File: config.mk
export PLATFORM = asap7
export DESIGN_NAME = output_buffer_tx_flat
export DESIGN_NICKNAME = d
export VERILOG_FILES = /design/src/rtl/output_buffer_tx_pkg.sv /design/src/rtl/output_buffer_tx_if.sv /design/src/rtl/output_buffer_tx_fifo.sv /design/src/rtl/output_buffer_tx.sv /design/src/flat_wrapper.sv
export SDC_FILE = /design/constraint.sdc
export NUM_CORES = 1
export LEC_CHECK = 0
export ABC_AREA = 1
export BUFFER_PORTS_ARGS = -buffer_cell BUFx4_ASAP7_75t_R
export CORE_MARGIN = 1
export CORE_UTILIZATION = 55
export CORNER = BC
export CTS_BUF_LIST = BUFx16f_ASAP7_75t_R
export CTS_CLUSTER_SIZE = 40
export DETAILED_ROUTE_END_ITERATION = 8
export HOLD_SLACK_MARGIN = 6.0
export PLACE_DENSITY = 0.74
export SYNTH_ARGS = -nofsm -noshare
export SYNTH_HDL_FRONTEND = slang
export SYNTH_SLANG_ARGS = --single-unit
File: constraint.sdc
# times in ps, capacitances in fF
create_clock -name clk -period 940 [get_ports clk]
set_clock_uncertainty 15 [all_clocks]
set_input_delay 188 -clock clk [delete_from_list [all_inputs] [get_ports clk]]
set_output_delay 188 -clock clk [all_outputs]
set_load 5 [all_outputs]
File: src/rtl/output_buffer_tx_pkg.sv
// rtl/output_buffer_tx_pkg.sv - flit type codes, FSM states and helpers shared by the output buffer
package output_buffer_tx_pkg;

    localparam int FLIT_TYPE_BITS = 2;

    localparam logic [1:0] FLIT_BODY   = 2'b00;
    localparam logic [1:0] FLIT_HEAD   = 2'b01;
    localparam logic [1:0] FLIT_TAIL   = 2'b10;
    localparam logic [1:0] FLIT_SINGLE = 2'b11;

    typedef enum logic {
        ST_IDLE = 1'b0,
        ST_SEND = 1'b1
    } tx_state_e;

    // A flit that closes a packet bumps the delivered-packet counter.
    function automatic logic is_pkt_end(input logic [1:0] flit_type);
        return (flit_type == FLIT_TAIL) || (flit_type == FLIT_SINGLE);
    endfunction

endpackage

File: src/rtl/output_buffer_tx_if.sv
// rtl/output_buffer_tx_if.sv - crossbar-side push and downstream-side transmit signal bundle
// Signals: in_din/in_wr_en/in_ack (crossbar push), tx_dout/tx_wr_en/tx_ack (to next hop).
// master: crossbar + downstream environment; slave: output_buffer_tx.
interface output_buffer_tx_if #(
    parameter int DATA_WIDTH = 70
);
    logic [DATA_WIDTH-1:0] in_din;
    logic                  in_wr_en;
    logic                  in_ack;
    logic [DATA_WIDTH-1:0] tx_dout;
    logic                  tx_wr_en;
    logic                  tx_ack;

    modport master (
        output in_din, in_wr_en, tx_ack,
        input  in_ack, tx_dout, tx_wr_en
    );

    modport slave (
        input  in_din, in_wr_en, tx_ack,
        output in_ack, tx_dout, tx_wr_en
    );
endinterface

File: src/rtl/output_buffer_tx_fifo.sv
// rtl/output_buffer_tx_fifo.sv - tx_flit_fifo: local flit storage with wrapping pointers and occupancy count
// Ports: clk, rst_n, wr_data/wr_en (push), rd_en (pop), rd_data (head, show-ahead), full, empty.
// A push while full and a pop while empty are ignored; push and pop together keep the count.
module tx_flit_fifo #(
    parameter int DEPTH = 16,
    parameter int PTR_W = 4,
    parameter int WIDTH = 70
) (
    input  logic             clk,
    input  logic             rst_n,
    input  logic [WIDTH-1:0] wr_data,
    input  logic             wr_en,
    input  logic             rd_en,
    output logic [WIDTH-1:0] rd_data,
    output logic             full,
    output logic             empty
);
    logic [WIDTH-1:0] mem [DEPTH];
    logic [PTR_W-1:0] wr_ptr;
    logic [PTR_W-1:0] rd_ptr;
    logic [PTR_W:0]   count;
    logic             do_push;
    logic             do_pop;

    assign full    = (count == (PTR_W + 1)'(DEPTH));
    assign empty   = (count == '0);
    assign do_push = wr_en && !full;
    assign do_pop  = rd_en && !empty;
    assign rd_data = mem[rd_ptr];

    always_ff @(posedge clk or negedge rst_n) begin
        if (!rst_n) begin
            wr_ptr <= '0;
            rd_ptr <= '0;
            count  <= '0;
        end else begin
            if (do_push) wr_ptr <= wr_ptr + 1'b1;
            if (do_pop)  rd_ptr <= rd_ptr + 1'b1;
            if (do_push && !do_pop)      count <= count + 1'b1;
            else if (do_pop && !do_push) count <= count - 1'b1;
        end
    end

    // Storage needs no reset: an entry is only read after it has been written.
    always_ff @(posedge clk) begin
        if (do_push) mem[wr_ptr] <= wr_data;
    end
endmodule

File: src/rtl/output_buffer_tx.sv
// rtl/output_buffer_tx.sv - router output-port transmitter with whole-packet framing
// Ports: clk, rst_n, bus (output_buffer_tx_if.slave: crossbar push + downstream transmit),
//        busy (mid-packet), pkt_cnt (packets delivered), fmt_err (sticky stray flit),
//        stall_err (sticky watchdog, only with TX_WATCHDOG_EN defined, else 0).
module output_buffer_tx
    import output_buffer_tx_pkg::*;
#(
    parameter int FIFO_DEPTH  = 16,
    parameter int FIFO_WIDTH  = 4,
    parameter int DATA_WIDTH  = 70,
    parameter int STALL_LIMIT = 255
) (
    input  logic                  clk,
    input  logic                  rst_n,
    output_buffer_tx_if.slave     bus,
    output logic                  busy,
    output logic [15:0]           pkt_cnt,
    output logic                  fmt_err,
    output logic                  stall_err
);
    localparam int FLIT_TYPE_MSB = DATA_WIDTH - 1;
    localparam int FLIT_TYPE_LSB = DATA_WIDTH - FLIT_TYPE_BITS;

    logic                  fifo_full;
    logic                  fifo_empty;
    logic [DATA_WIDTH-1:0] fifo_head;
    logic [1:0]            head_type;
    logic [DATA_WIDTH-1:0] out_data;
    logic                  out_valid;
    logic                  out_free;
    logic                  load;
    logic                  discard;
    tx_state_e             state;
    tx_state_e             state_nxt;

    assign bus.in_ack   = bus.in_wr_en && !fifo_full;
    assign bus.tx_dout  = out_data;
    assign bus.tx_wr_en = out_valid;
    assign busy         = (state == ST_SEND);
    assign head_type    = fifo_head[FLIT_TYPE_MSB:FLIT_TYPE_LSB];
    // The output slot can take a new flit if empty or being consumed this cycle.
    assign out_free     = !out_valid || bus.tx_ack;

    tx_flit_fifo #(
        .DEPTH (FIFO_DEPTH),
        .PTR_W (FIFO_WIDTH),
        .WIDTH (DATA_WIDTH)
    ) u_fifo (
        .clk     (clk),
        .rst_n   (rst_n),
        .wr_data (bus.in_din),
        .wr_en   (bus.in_wr_en),
        .rd_en   (load || discard),
        .rd_data (fifo_head),
        .full    (fifo_full),
        .empty   (fifo_empty)
    );

    always_ff @(posedge clk or negedge rst_n) begin
        if (!rst_n) state <= ST_IDLE;
        else        state <= state_nxt;
    end

    // Outside a packet only HEAD/SINGLE may start transmission; a stray BODY/TAIL
    // is dropped without waiting for the output slot so it cannot block the queue.
    always_comb begin
        state_nxt = state;
        load      = 1'b0;
        discard   = 1'b0;
        if (!fifo_empty) begin
            if (state == ST_IDLE) begin
                if (head_type == FLIT_BODY || head_type == FLIT_TAIL) begin
                    discard = 1'b1;
                end else if (out_free) begin
                    load = 1'b1;
                    if (head_type == FLIT_HEAD) state_nxt = ST_SEND;
                end
            end else if (out_free) begin
                load = 1'b1;
                if (head_type == FLIT_TAIL) state_nxt = ST_IDLE;
            end
        end
    end

    always_ff @(posedge clk or negedge rst_n) begin
        if (!rst_n) begin
            out_data  <= '0;
            out_valid <= 1'b0;
            pkt_cnt   <= '0;
            fmt_err   <= 1'b0;
        end else begin
            if (load) begin
                out_data  <= fifo_head;
                out_valid <= 1'b1;
            end else if (bus.tx_ack) begin
                out_valid <= 1'b0;
            end
            if (out_valid && bus.tx_ack && is_pkt_end(out_data[FLIT_TYPE_MSB:FLIT_TYPE_LSB]))
                pkt_cnt <= pkt_cnt + 16'd1;
            if (discard) fmt_err <= 1'b1;
        end
    end

`ifdef TX_WATCHDOG_EN
    localparam int WD_W = (STALL_LIMIT > 255) ? $clog2(STALL_LIMIT + 1) : 8;

    logic [WD_W-1:0] wd_cnt;
    logic            stall_flag;

    // Counts consecutive cycles a presented flit is refused; the flag is raised on
    // the edge the count reaches STALL_LIMIT and holds until reset.
    always_ff @(posedge clk or negedge rst_n) begin
        if (!rst_n) begin
            wd_cnt     <= '0;
            stall_flag <= 1'b0;
        end else if (out_valid && !bus.tx_ack) begin
            if (wd_cnt != '1) wd_cnt <= wd_cnt + 1'b1;
            if (wd_cnt >= WD_W'(STALL_LIMIT - 1)) stall_flag <= 1'b1;
        end else begin
            wd_cnt <= '0;
        end
    end

    assign stall_err = stall_flag;
`else
    logic unused_stall_limit;
    assign unused_stall_limit = (STALL_LIMIT == 0);
    assign stall_err          = 1'b0;
`endif
endmodule

File: src/flat_wrapper.sv
// flat-port wrapper written by rule: the top's interface ports become plain ports
module output_buffer_tx_flat import output_buffer_tx_pkg::*;
#(
    parameter int FIFO_DEPTH  = 16,
    parameter int FIFO_WIDTH  = 4,
    parameter int DATA_WIDTH  = 70,
    parameter int STALL_LIMIT = 255
)
  (clk, rst_n, busy, pkt_cnt, fmt_err, stall_err, bus_in_din, bus_in_wr_en, bus_tx_ack, bus_in_ack, bus_tx_dout, bus_tx_wr_en);
  output_buffer_tx_if #(.DATA_WIDTH(DATA_WIDTH)) bus_i ();
  input  logic clk;
  input  logic rst_n;
  output logic busy;
  output logic [15:0] pkt_cnt;
  output logic fmt_err;
  output logic stall_err;
  input wire logic [$bits(bus_i.in_din)-1:0] bus_in_din;
  input wire logic [$bits(bus_i.in_wr_en)-1:0] bus_in_wr_en;
  input wire logic [$bits(bus_i.tx_ack)-1:0] bus_tx_ack;
  output wire logic [$bits(bus_i.in_ack)-1:0] bus_in_ack;
  output wire logic [$bits(bus_i.tx_dout)-1:0] bus_tx_dout;
  output wire logic [$bits(bus_i.tx_wr_en)-1:0] bus_tx_wr_en;
  assign bus_i.in_din = bus_in_din;
  assign bus_i.in_wr_en = bus_in_wr_en;
  assign bus_i.tx_ack = bus_tx_ack;
  assign bus_in_ack = bus_i.in_ack;
  assign bus_tx_dout = bus_i.tx_dout;
  assign bus_tx_wr_en = bus_i.tx_wr_en;
  output_buffer_tx #(.FIFO_DEPTH(FIFO_DEPTH), .FIFO_WIDTH(FIFO_WIDTH), .DATA_WIDTH(DATA_WIDTH), .STALL_LIMIT(STALL_LIMIT)) u_core (.clk(clk), .rst_n(rst_n), .bus(bus_i), .busy(busy), .pkt_cnt(pkt_cnt), .fmt_err(fmt_err), .stall_err(stall_err));
endmodule
==> results.md, run 1 <==
* Endpoint type of the worst setup path: flop
* Cell count after synthesis at 6145
* Clock tree buffer depth at 3
* Combinational Power Share at 46.5%
* Yosys warns at 1
* Io pins at 165
* Setup TNS Final at 0 ps
* Worst slew margin at 2.34%
* Grt total ovfl at 0
* Synth cell types at 38
* Cts bufs inserted at 59
* First-pass DRT Iterations at 6
* Switching Power at 3.52 mW
* Worst-Margin Slew at 313 ps
* Tmin final at 649 ps
* Share of cells above drive strength 1 at 24.6%
* F_max at 1540 MHz
* Post-DR vias/cell at 8.11
* Die H at 40.1 um
* Gr usage total at 11.8%
* Final core occ at 56.9%
* Max IR drop VDD at 5880 uV
* Final Setup Violations at 0
* Final GP Congestion at 0.557
* RSZ-0062 raised after global routing: no
* Outcome: complete, no violations
* Switching Fraction at 33.6%
* Max Fanout on Critical Path at 107
* Final Cycle Share at 69.0%
* # DRC at 0
* # nets final at 6073
* LEAKAGE at 454 nW
* Max_cap viols at 0
* Hold Path Class: reg -> reg
* Post-synthesis area per instance at 0.130 sq um
* Vias in the first global route at 46200
* Die area at 1600 sq um
* Seq pwr share at 40.7%
* Core area at 1440 sq um
* Wire length on M2 at 6520 um
* P&R area growth vs syn at 2.67%
* Commonest non-fill, non-tap cells in the layout: 1120 x DFFHQNx1, 1096 x OA21x2, 999 x AO21x1
* Starting Density at 55.4%
* Via count at 51900
* Critical path required time at 981 ps
* Iter 0 DRT Violations at 1367
* Final Hold Viols at 0
* Worst Path Arrival at 689 ps
* Dpl hpwl at 9100 um
* Worst-Skew Late Latency at 73 ps
* Row cnt at 140
* Post-CTS Setup Inserts at 0
* Post-Route WL at 16300 um
* Cell-internal power at 6.97 mW
* Clock Sink Count at 1222
* Number of hold buffers added after CTS at 0
* Setup CP Type: reg -> reg
* I/O Buffers at 163
* Routed wl M3 at 7990 um
* Most common cell after layout, fill and taps aside: DFFHQNx1
* CTS tree: built
* Pins over their slew limit at 0
* Largest net degree at the start of global routing at 131
* WL per Instance at 2.55 um
* Post-cts sizing count at 0
* Critical Path Start Type: flop
* Routed Antenna Nets at 0
* Clock slew at reported path FFs at 17 ps
* First-pass GRT wire length at 25000 um
* Ant diodes at 0
* WL M4 at 1480 um
* P per Cell Area at 12800 nW/um^2
* CTS H-tree lvls at 2
* Mapped Area at 797 sq um
* Register area share after synthesis at 45.8%
* Root Buffer: BUFx16f
* Register bit total from synthesis at 1222
* DIE WIDTH at 40.1 um
* Clk pwr share at 12.8%
sequential cells by signal, summed over array words and instances (netlist names):
name,count
u_core.bus.tx_dout,70
u_core.u_fifo.rd_ptr,4
u_core.busy,1
u_core.bus.tx_wr_en,1
u_core.u_fifo.mem,1120
u_core.u_fifo.wr_ptr,4
u_core.pkt_cnt,16
u_core.fmt_err,1
u_core.u_fifo.count,5
worst max-delay path, stage by stage, from the launching register on:
cell and delay [ps]:
DFFASRHQNx1 103, NOR2x2 87, INVx4 110, NOR2x2 26
NOR3x1 15, OAI21x1 14, AOI21x1 24, NOR2x2 47
BUFx6f 36, NOR2x1 22, AO21x1 16
cell type report:
| class | instances | area [sq um] |
|---|---|---|
| multi-input cells | 3750 | 364 |
| fillers | 7301 | 619 |
| well taps | 351 | 10.2 |
| repair buffers | 218 | 22.6 |
| clock inverters | 47 | 2.99 |
| tie cells | 103 | 4.51 |
| flip-flops and latches | 1222 | 365 |
| inverters | 644 | 28.5 |
| clock buffers | 64 | 20.5 |
routing by layer:
metal / track usage (%) / up-vias
M6: 0 / 0
M3: 24.6 / 2675
M7: 0 / -
M2: 29.2 / 29200
M4: 1.69 / 243
M1: - / 19800
M5: 1.89 / 2
worst paths after layout:
path | start | to | slack [ps] | cells after the start
setup / recovery | u_core.u_fifo.rd_ptr[0] | u_core.bus.tx_dout[14] | 291 | 10
max in group asynchronous | rst_n | u_core.bus.tx_dout[60] | 693 | 2
setup reg to reg | u_core.u_fifo.rd_ptr[0] | u_core.bus.tx_dout[14] | 291 | 10
hold reg to reg | u_core.bus.tx_dout[69] | u_core.bus.tx_dout[69] | 25 | 1
hold / removal | u_core.bus.tx_dout[69] | u_core.bus.tx_dout[69] | 25 | 1
min in group asynchronous | rst_n | u_core.bus.tx_dout[18] | 109 | 1
cell families after synthesis:
group | count (synthesis) | share of synthesized area [%]
adder cells (fa/ha/maj) | 1 | 0.0256
buffers and inverters | 1171 | 8.63
AND/OR/NAND/NOR | 1342 | 14.9
AO/OA/AOI/OAI | 2382 | 30.1
XOR/XNOR | 25 | 0.505
other | 2 | 0.0110
flip-flops | 1222 | 45.8
power by group through the flow:
stage	clock, mW	combinational (mW)	sequential [mW]
4_1_cts	1.35	4.84	4.28
5_1_grt	1.40	5.07	4.32
3_3_place_gp	0	4.79	4.34
6_report	1.34	4.87	4.27
3_5_place_dp	0	4.82	4.34
2_1_floorplan	0	4.30	4.27
cells in the mapped netlist (all sizes together):
cell type	count	area, sq um
NOR2	453	40.0
AOI221	2	0.408
OA211	14	1.63
NAND2	858	75.3
AND2	2	0.175
NOR3	5	0.802
INV	644	28.4
TIELO	1	0.0437
AOI21	12	1.40
OR2	1	0.0875
TIEHI	1	0.0437
AO21	999	87.4
OA21	1096	112
OR4	2	0.204
DFFHQN	1120	327
NAND3	4	0.642
FA	1	0.204
OAI21	31	3.62
BUF	527	40.4
OA22	1	0.146
AND4	2	0.204
DFFASRHQN	102	38.7
OR3	3	0.262
XOR2	25	4.02
AO221	227	33.1
AND3	12	1.28
per-stage QoR:
stage               setup slack (ps)  hold WS, ps  power (mW)  std cells  cell area, sq um
floorplan                        487         21.9        8.57       6246               801
global placement                 328         23.1        9.13       6288               795
detailed placement               329         24.5        9.17       6288               795
CTS                              319         24.6        10.5       6399               818
global route                     284         26.2        10.8       6399               818
finish                           291         24.8        10.5       6399               818
Note: power is estimated with default switching activity, not from simulation.
==> run 2, diff against run 1 <==
--- a/config.mk
+++ b/config.mk
@@ -14,7 +14,7 @@
 export CTS_CLUSTER_SIZE = 40
 export DETAILED_ROUTE_END_ITERATION = 8
 export HOLD_SLACK_MARGIN = 6.0
-export PLACE_DENSITY = 0.74
+export PLACE_DENSITY = 0.77
 export SYNTH_ARGS = -nofsm -noshare
 export SYNTH_HDL_FRONTEND = slang
 export SYNTH_SLANG_ARGS = --single-unit
==> constraint.sdc (replaced) <==
# times in ps, capacitances in fF
create_clock -name clk -period 530 [get_ports clk]
set_clock_uncertainty 15 [all_clocks]
set_input_delay 106 -clock clk [delete_from_list [all_inputs] [get_ports clk]]
set_output_delay 106 -clock clk [all_outputs]
set_load 5 [all_outputs]
==> results.md, run 2 (same netlist as run 1, synthesis figures left out) <==
* Design Area, Final at 827 sq um (+1.1%)
* Setup WS post-layout at 90.3 ps (-201 ps)
* Routed Antenna Nets at 0 (unchanged)
* Worst setup path endpoint: u_core.bus.tx_dout[37]
* Clock Sink Count at 1222 (unchanged)
* Vias in the first global route at 46600 (+0.89%)
* Final Cycle Share at 83.0% (+14 points)
* Core area at 1440 sq um (unchanged)
* Tmin final at 440 ps (-209 ps)
* CTS tree: built
* DIE WIDTH at 40.1 um (unchanged)
* WL per Instance at 2.53 um (-1.0%)
* # nets final at 6157 (+1.4%)
* Share of cells above drive strength 1 at 25.6% (+1.0 points)
* Critical path required time at 571 ps (-409 ps)
* Max IR drop VDD at 10000 uV (+70%)
* Worst slew margin at 10.2% (+7.9 points)
* Gr usage total at 11.8% (+0.014 points)
* Reg with most FFs: u_core.u_fifo.mem
* Crit. Startpoint: u_core.u_fifo.rd_ptr[1]
* Grt peak-use layer: M2
* I/O Buffers at 163 (unchanged)
* Post-DP Area at 803 sq um (+1.1%)
* Endpoint type of the worst setup path: flop
* Global Route M2 Usage at 29.2% (about the same)
* F_max at 2270 MHz (+48%)
* Via count at 52500 (+1.2%)
* Post-cts sizing count at 0 (unchanged)
* Setup TNS Final at 0 ps (unchanged)
* Dpl hpwl at 9710 um (+6.6%)
* P per Cell Area at 22500 nW/um^2 (+76%)
* Pins over their slew limit at 0 (unchanged)
* LEAKAGE at 468 nW (+3.2%)
* Ant diodes at 0 (unchanged)
* Worst-Margin Slew at 287 ps (-25.2 ps)
* First-pass GRT wire length at 25000 um (+0.14%)
* Post-Route WL at 16400 um (+0.31%)
* Clock tree buffer depth at 3 (unchanged)
* Worst-Skew Late Latency at 75 ps (+2 ps)
* Max Fanout on Critical Path at 36 (-66%)
* Cts bufs inserted at 60 (+1.7%)
* # DRC at 0 (unchanged)
* Final Setup Violations at 0 (unchanged)
* Outcome: complete, no violations
* Terminus of the critical flop-to-flop path: u_core.bus.tx_dout[37]
* Dpl ws at 93.4 ps (-236 ps)
* Grt total ovfl at 0 (unchanged)
* Number of hold buffers added after CTS at 0 (unchanged)
* Final Hold Viols at 0 (unchanged)
* Io pins at 165 (unchanged)
* Die area at 1600 sq um (unchanged)
* Largest net degree at the start of global routing at 130 (-0.76%)
* Filler Cell Count at 7187 (-1.6%)
* Row cnt at 140 (unchanged)
* Post-DR vias/cell at 8.10 (-0.12%)
* Iter 0 DRT Violations at 1208 (-12%)
* Critical Path Start Type: flop
* P&R area growth vs syn at 3.77%
* Reg2reg start: u_core.u_fifo.rd_ptr[1]
* Global Route M3 Usage at 24.7% (+0.082 points)
* Final core occ at 57.5% (+0.61 points)
* CTS H-tree lvls at 2 (unchanged)
* Root Buffer: BUFx16f
* Setup CP Type: reg -> reg
* GRT M4 Usage at 1.76% (+0.076 points)
* Most common cell after layout, fill and taps aside: DFFHQNx1
* Final GP Congestion at 0.549 (-1.4%)
* Starting Density at 55.4% (unchanged)
* R2R setup slack at 90 ps (-201 ps)
* Post-CTS Setup Inserts at 0 (unchanged)
* Largest register FFs at 1120 (unchanged)
* First-pass DRT Iterations at 5 (-1)
* RSZ-0062 raised after global routing: no
* Worst reg2reg path depth at 10 (unchanged)
* Worst Path Arrival at 481 ps (-208 ps)
* Die H at 40.1 um (unchanged)
* Clock slew at reported path FFs at 16 ps (about the same)
* Max_cap viols at 0 (unchanged)
* Commonest non-fill, non-tap cells in the layout: 1120 x DFFHQNx1, 1096 x OA21x2, 999 x AO21x1
* Hold Path Class: reg -> reg
* Min-delay src: u_core.bus.tx_dout[69]
==> run 2: area by class of cell <==
type                            instances  area [sq um]  area share [%]
Sequential cell                      1222           365            44.2
Tie cell                              103          4.51           0.545
Clock buffer                           64          20.5            2.48
Multi-Input combinational cell       3750           364            44.0
Clock inverter                         49          3.19           0.386
Inverter                              644          28.5            3.44
Timing Repair Buffer                  301          31.2            3.77
Tap cell                              351          10.2            1.24
==> run 2: worst min path at each step <==
stage | slack [ps] | depth (start not counted) | to
2_1_floorplan | 22 | 1 | u_core.bus.tx_dout[69]
3_3_place_gp | 23 | 1 | u_core.bus.tx_dout[69]
3_5_place_dp | 23 | 1 | u_core.bus.tx_dout[69]
4_1_cts | 17 | 2 | u_core.bus.tx_wr_en
5_1_grt | 18 | 2 | u_core.bus.tx_wr_en
6_report | 23 | 1 | u_core.bus.tx_dout[69]
==> run 2: critical path, cell delays in order, from the launching register on <==
cell and delay, ps:
DFFASRHQNx1 83, NOR2x2 58, INVx4 45, NOR2x2 18, NOR3x1 13, OAI21x1 14
AOI21x1 23, NOR2x2 38, BUFx6f 42, NOR2x1 12, AO21x1 13
==> run 2: power breakdown <==
group          switching, mW  total (mW)  leakage, nW  internal (mW)
Clock                   1.24        2.39         22.8           1.14
Combinational           3.99        8.68          270           4.69
Sequential              1.04        7.57          176           6.53
==> run 2: per-layer routing <==
metal | up-vias | wire, um
M5 | 0 | 339
M7 | - | 0
M3 | 2937 | 8070
M4 | 244 | 1620
M6 | 0 | 0
M1 | 20000 | -
M2 | 29400 | 6350
==> run 2: metrics by stage <==
step	instances	hold WS [ps]	power (mW)
final	6484	23.5	18.6
after CTS	6484	17.2	18.6
after global routing	6484	18.4	19.2
after global placement	6371	23.3	16.2
after floorplan	6246	21.9	15.2
after detailed placement	6371	23.4	16.3
==> run 3, diff against run 2 <==
==> constraint.sdc (replaced) <==
# times in ps, capacitances in fF
create_clock -name clk -period 360 [get_ports clk]
set_clock_uncertainty 15 [all_clocks]
set_input_delay 72 -clock clk [delete_from_list [all_inputs] [get_ports clk]]
set_output_delay 72 -clock clk [all_outputs]
set_load 5 [all_outputs]
==> results.md, run 3 (same netlist as run 1, synthesis figures left out) <==
* Dpl hpwl at 9780 um (+0.70%)
* Tmin final at 341 ps (-99.0 ps)
* Power, Total at 27.7 mW (+49%)
* Max IR drop VDD at 16200 uV (+62%)
* Dpl ws at 26.5 ps (-66.9 ps)
* First-pass GRT wire length at 25900 um (+3.5%)
* Final Cycle Share at 94.6% (+12 points)
* Max stage delay on crit path at 46 ps (-38 ps)
* Setup CP Type: reg -> reg
* Post-Layout Cell Count at 6556 (+1.1%)
* LEAKAGE at 481 nW (+2.7%)
* Die H at 40.1 um (unchanged)
* Worst-Skew Late Latency at 75 ps (about the same)
* Core area at 1440 sq um (unchanged)
* Post-CTS Setup Inserts at 0 (unchanged)
* Worst Hold Slack at 18.0 ps (-5.40 ps)
* Max Fanout on Critical Path at 45 (+25%)
* Clock Sink Count at 1222 (unchanged)
* Iter 0 DRT Violations at 1425 (+18%)
* Max_cap viols at 0 (unchanged)
* Top cell family by delay on the critical path: simple AND/OR/NAND/NOR gates
* Post-Route WL at 16900 um (+3.1%)
* CTS tree: built
* First-pass DRT Iterations at 5 (unchanged)
* Post-DR vias/cell at 8.10 (about the same)
* Clock slew at reported path FFs at 23 ps (+7 ps)
* Largest register FFs at 1120 (unchanged)
* Final Setup Violations at 0 (unchanged)
* R2R setup slack at 19 ps (-71 ps)
* Gr usage total at 12.3% (+0.45 points)
* Starting Density at 55.4% (unchanged)
* Routed Antenna Nets at 0 (unchanged)
* WL per Instance at 2.58 um (+2.0%)
* Ant diodes at 0 (unchanged)
* Filler Cell Count at 7202 (+0.21%)
* P per Cell Area at 33100 nW/um^2 (+47%)
* Area of the multi-input gates at 364 sq um (unchanged)
* Final GP Congestion at 0.555 (+1.1%)
* P&R area growth vs syn at 5.07%
* Clock tree buffer depth at 3 (unchanged)
* Critical path required time at 407 ps (-165 ps)
* Grt total ovfl at 0 (unchanged)
* Worst Path Arrival at 387 ps (-94 ps)
* Io pins at 165 (unchanged)
* Final Hold Viols at 0 (unchanged)
* Most common cell after layout, fill and taps aside: DFFHQNx1
* Outcome: complete, no violations
* Setup WS post-layout at 19.3 ps (-71.0 ps)
* DIE WIDTH at 40.1 um (unchanged)
* Reg2reg start: u_core.u_fifo.rd_ptr[0]
* Reg with most FFs: u_core.u_fifo.mem
* Via count at 53100 (+1.0%)
* RSZ-0062 raised after global routing: no
* Die area at 1600 sq um (unchanged)
* CTS H-tree lvls at 2 (unchanged)
* Critical Path Start Type: flop
* Cts bufs inserted at 61 (+1.7%)
* Crit path max-delay cell type: DFFASRHQNx1
* Worst-Margin Slew at 249 ps (-38.8 ps)
* Root Buffer: BUFx16f
* # nets final at 6231 (+1.2%)
* DP Cell Count at 6366 (-0.078%)
* Hold Path Class: in -> async
* Terminus of the critical flop-to-flop path: u_core.u_fifo.count[4]
* CP cell instances: BUFx6f -> INVx8 -> NOR2x1 -> OAI21x1 -> NAND2x1 -> AOI21x1 -> NAND2x1 -> AOI21x1 -> AOI21x1 -> NAND2x1 -> FAx1 -> OR4x1 -> INVx1 -> AOI21x1 -> INVx1 -> AOI21x1 -> NOR2x2
* Setup TNS Final at 0 ps (unchanged)
* Worst slew margin at 22.3% (+12 points)
* I/O Buffers at 163 (unchanged)
* Worst Path Buf+Inv at 4 (+2)
* Pins over their slew limit at 0 (unchanged)
* Vias in the first global route at 47400 (+1.7%)
* Commonest non-fill, non-tap cells in the layout: 1120 x DFFHQNx1, 1096 x OA21x2, 999 x AO21x1
* Register area at 365 sq um (unchanged)
* Most frequent CP cell: AOI21x1
* F_max at 2930 MHz (+29%)
* Endpoint type of the worst setup path: flop
* # DRC at 0 (unchanged)
* Worst reg2reg path depth at 17 (+7)
* Share of cells above drive strength 1 at 26.5% (+0.85 points)
* Row cnt at 140 (unchanged)
* Largest net degree at the start of global routing at 130 (unchanged)
[run 3: worst reg2reg max path: stages, from the launching register on]
cell         delay [ps]
DFFASRHQNx1          46
BUFx6f               24
INVx8                23
NOR2x1               19
OAI21x1              15
NAND2x1               9
AOI21x1              10
NAND2x1              12
AOI21x1              20
AOI21x1              13
NAND2x1              14
FAx1                 27
OR4x1                31
INVx1                 9
AOI21x1              10
INVx1                10
AOI21x1              10
NOR2x2                8
[run 3: worst max-delay path by stage]
stage                             from                endpoint  slack, ps  cells after the start
3_3_place_gp   u_core.u_fifo.rd_ptr[1]  u_core.u_fifo.count[4]         28                     16
4_1_cts         u_core.u_fifo.count[0]              bus_in_ack         19                      5
2_1_floorplan  u_core.u_fifo.rd_ptr[0]  u_core.u_fifo.count[4]         40                     18
5_1_grt        u_core.u_fifo.rd_ptr[0]  u_core.u_fifo.count[4]         11                     17
3_5_place_dp   u_core.u_fifo.rd_ptr[1]  u_core.u_fifo.count[4]         27                     16
6_report       u_core.u_fifo.rd_ptr[0]  u_core.u_fifo.count[4]         19                     17
[run 3: power breakdown]
part,leakage [nW],total [mW],internal (mW),switching [mW]
combinational,282,12.9,6.96,5.94
sequential,176,11.1,9.61,1.54
clock,24.0,3.62,1.78,1.84
total,481,27.7,18.4,9.32
[run 3: final cells by class]
cell class                      instances  share of cell area (%)
Sequential cell                      1222                    43.6
Multi-Input combinational cell       3750                    43.4
Timing Repair Buffer                  374                    4.81
Inverter                              644                    3.40
Clock buffer                           68                    2.61
Tap cell                              351                    1.22
Tie cell                              103                   0.538
Clock inverter                         44                   0.373
[run 3: through the flow]
step	instance area, sq um	util (%)
final	837	58.3
after global routing	837	58.3
after CTS	837	58.3
after detailed placement	807	56.1
after global placement	807	56.1
after floorplan	801	-
[run 3: what timing repair did]
action                                 4_1_cts  5_1_grt
endpoints found under the hold margin      766        0
gates resized for setup                      0        0
hold buffers                                78        0
[run 3: routing by layer]
metal | track usage (%) | wire length, um | up-vias
M1 | - | - | 20100
M2 | 30.8 | 6370 | 29500
M3 | 25.6 | 8380 | 3236
M4 | 1.61 | 1860 | 242
M5 | 1.67 | 296 | 0
M6 | 0 | 0 | 0
M7 | 0 | 0 | -
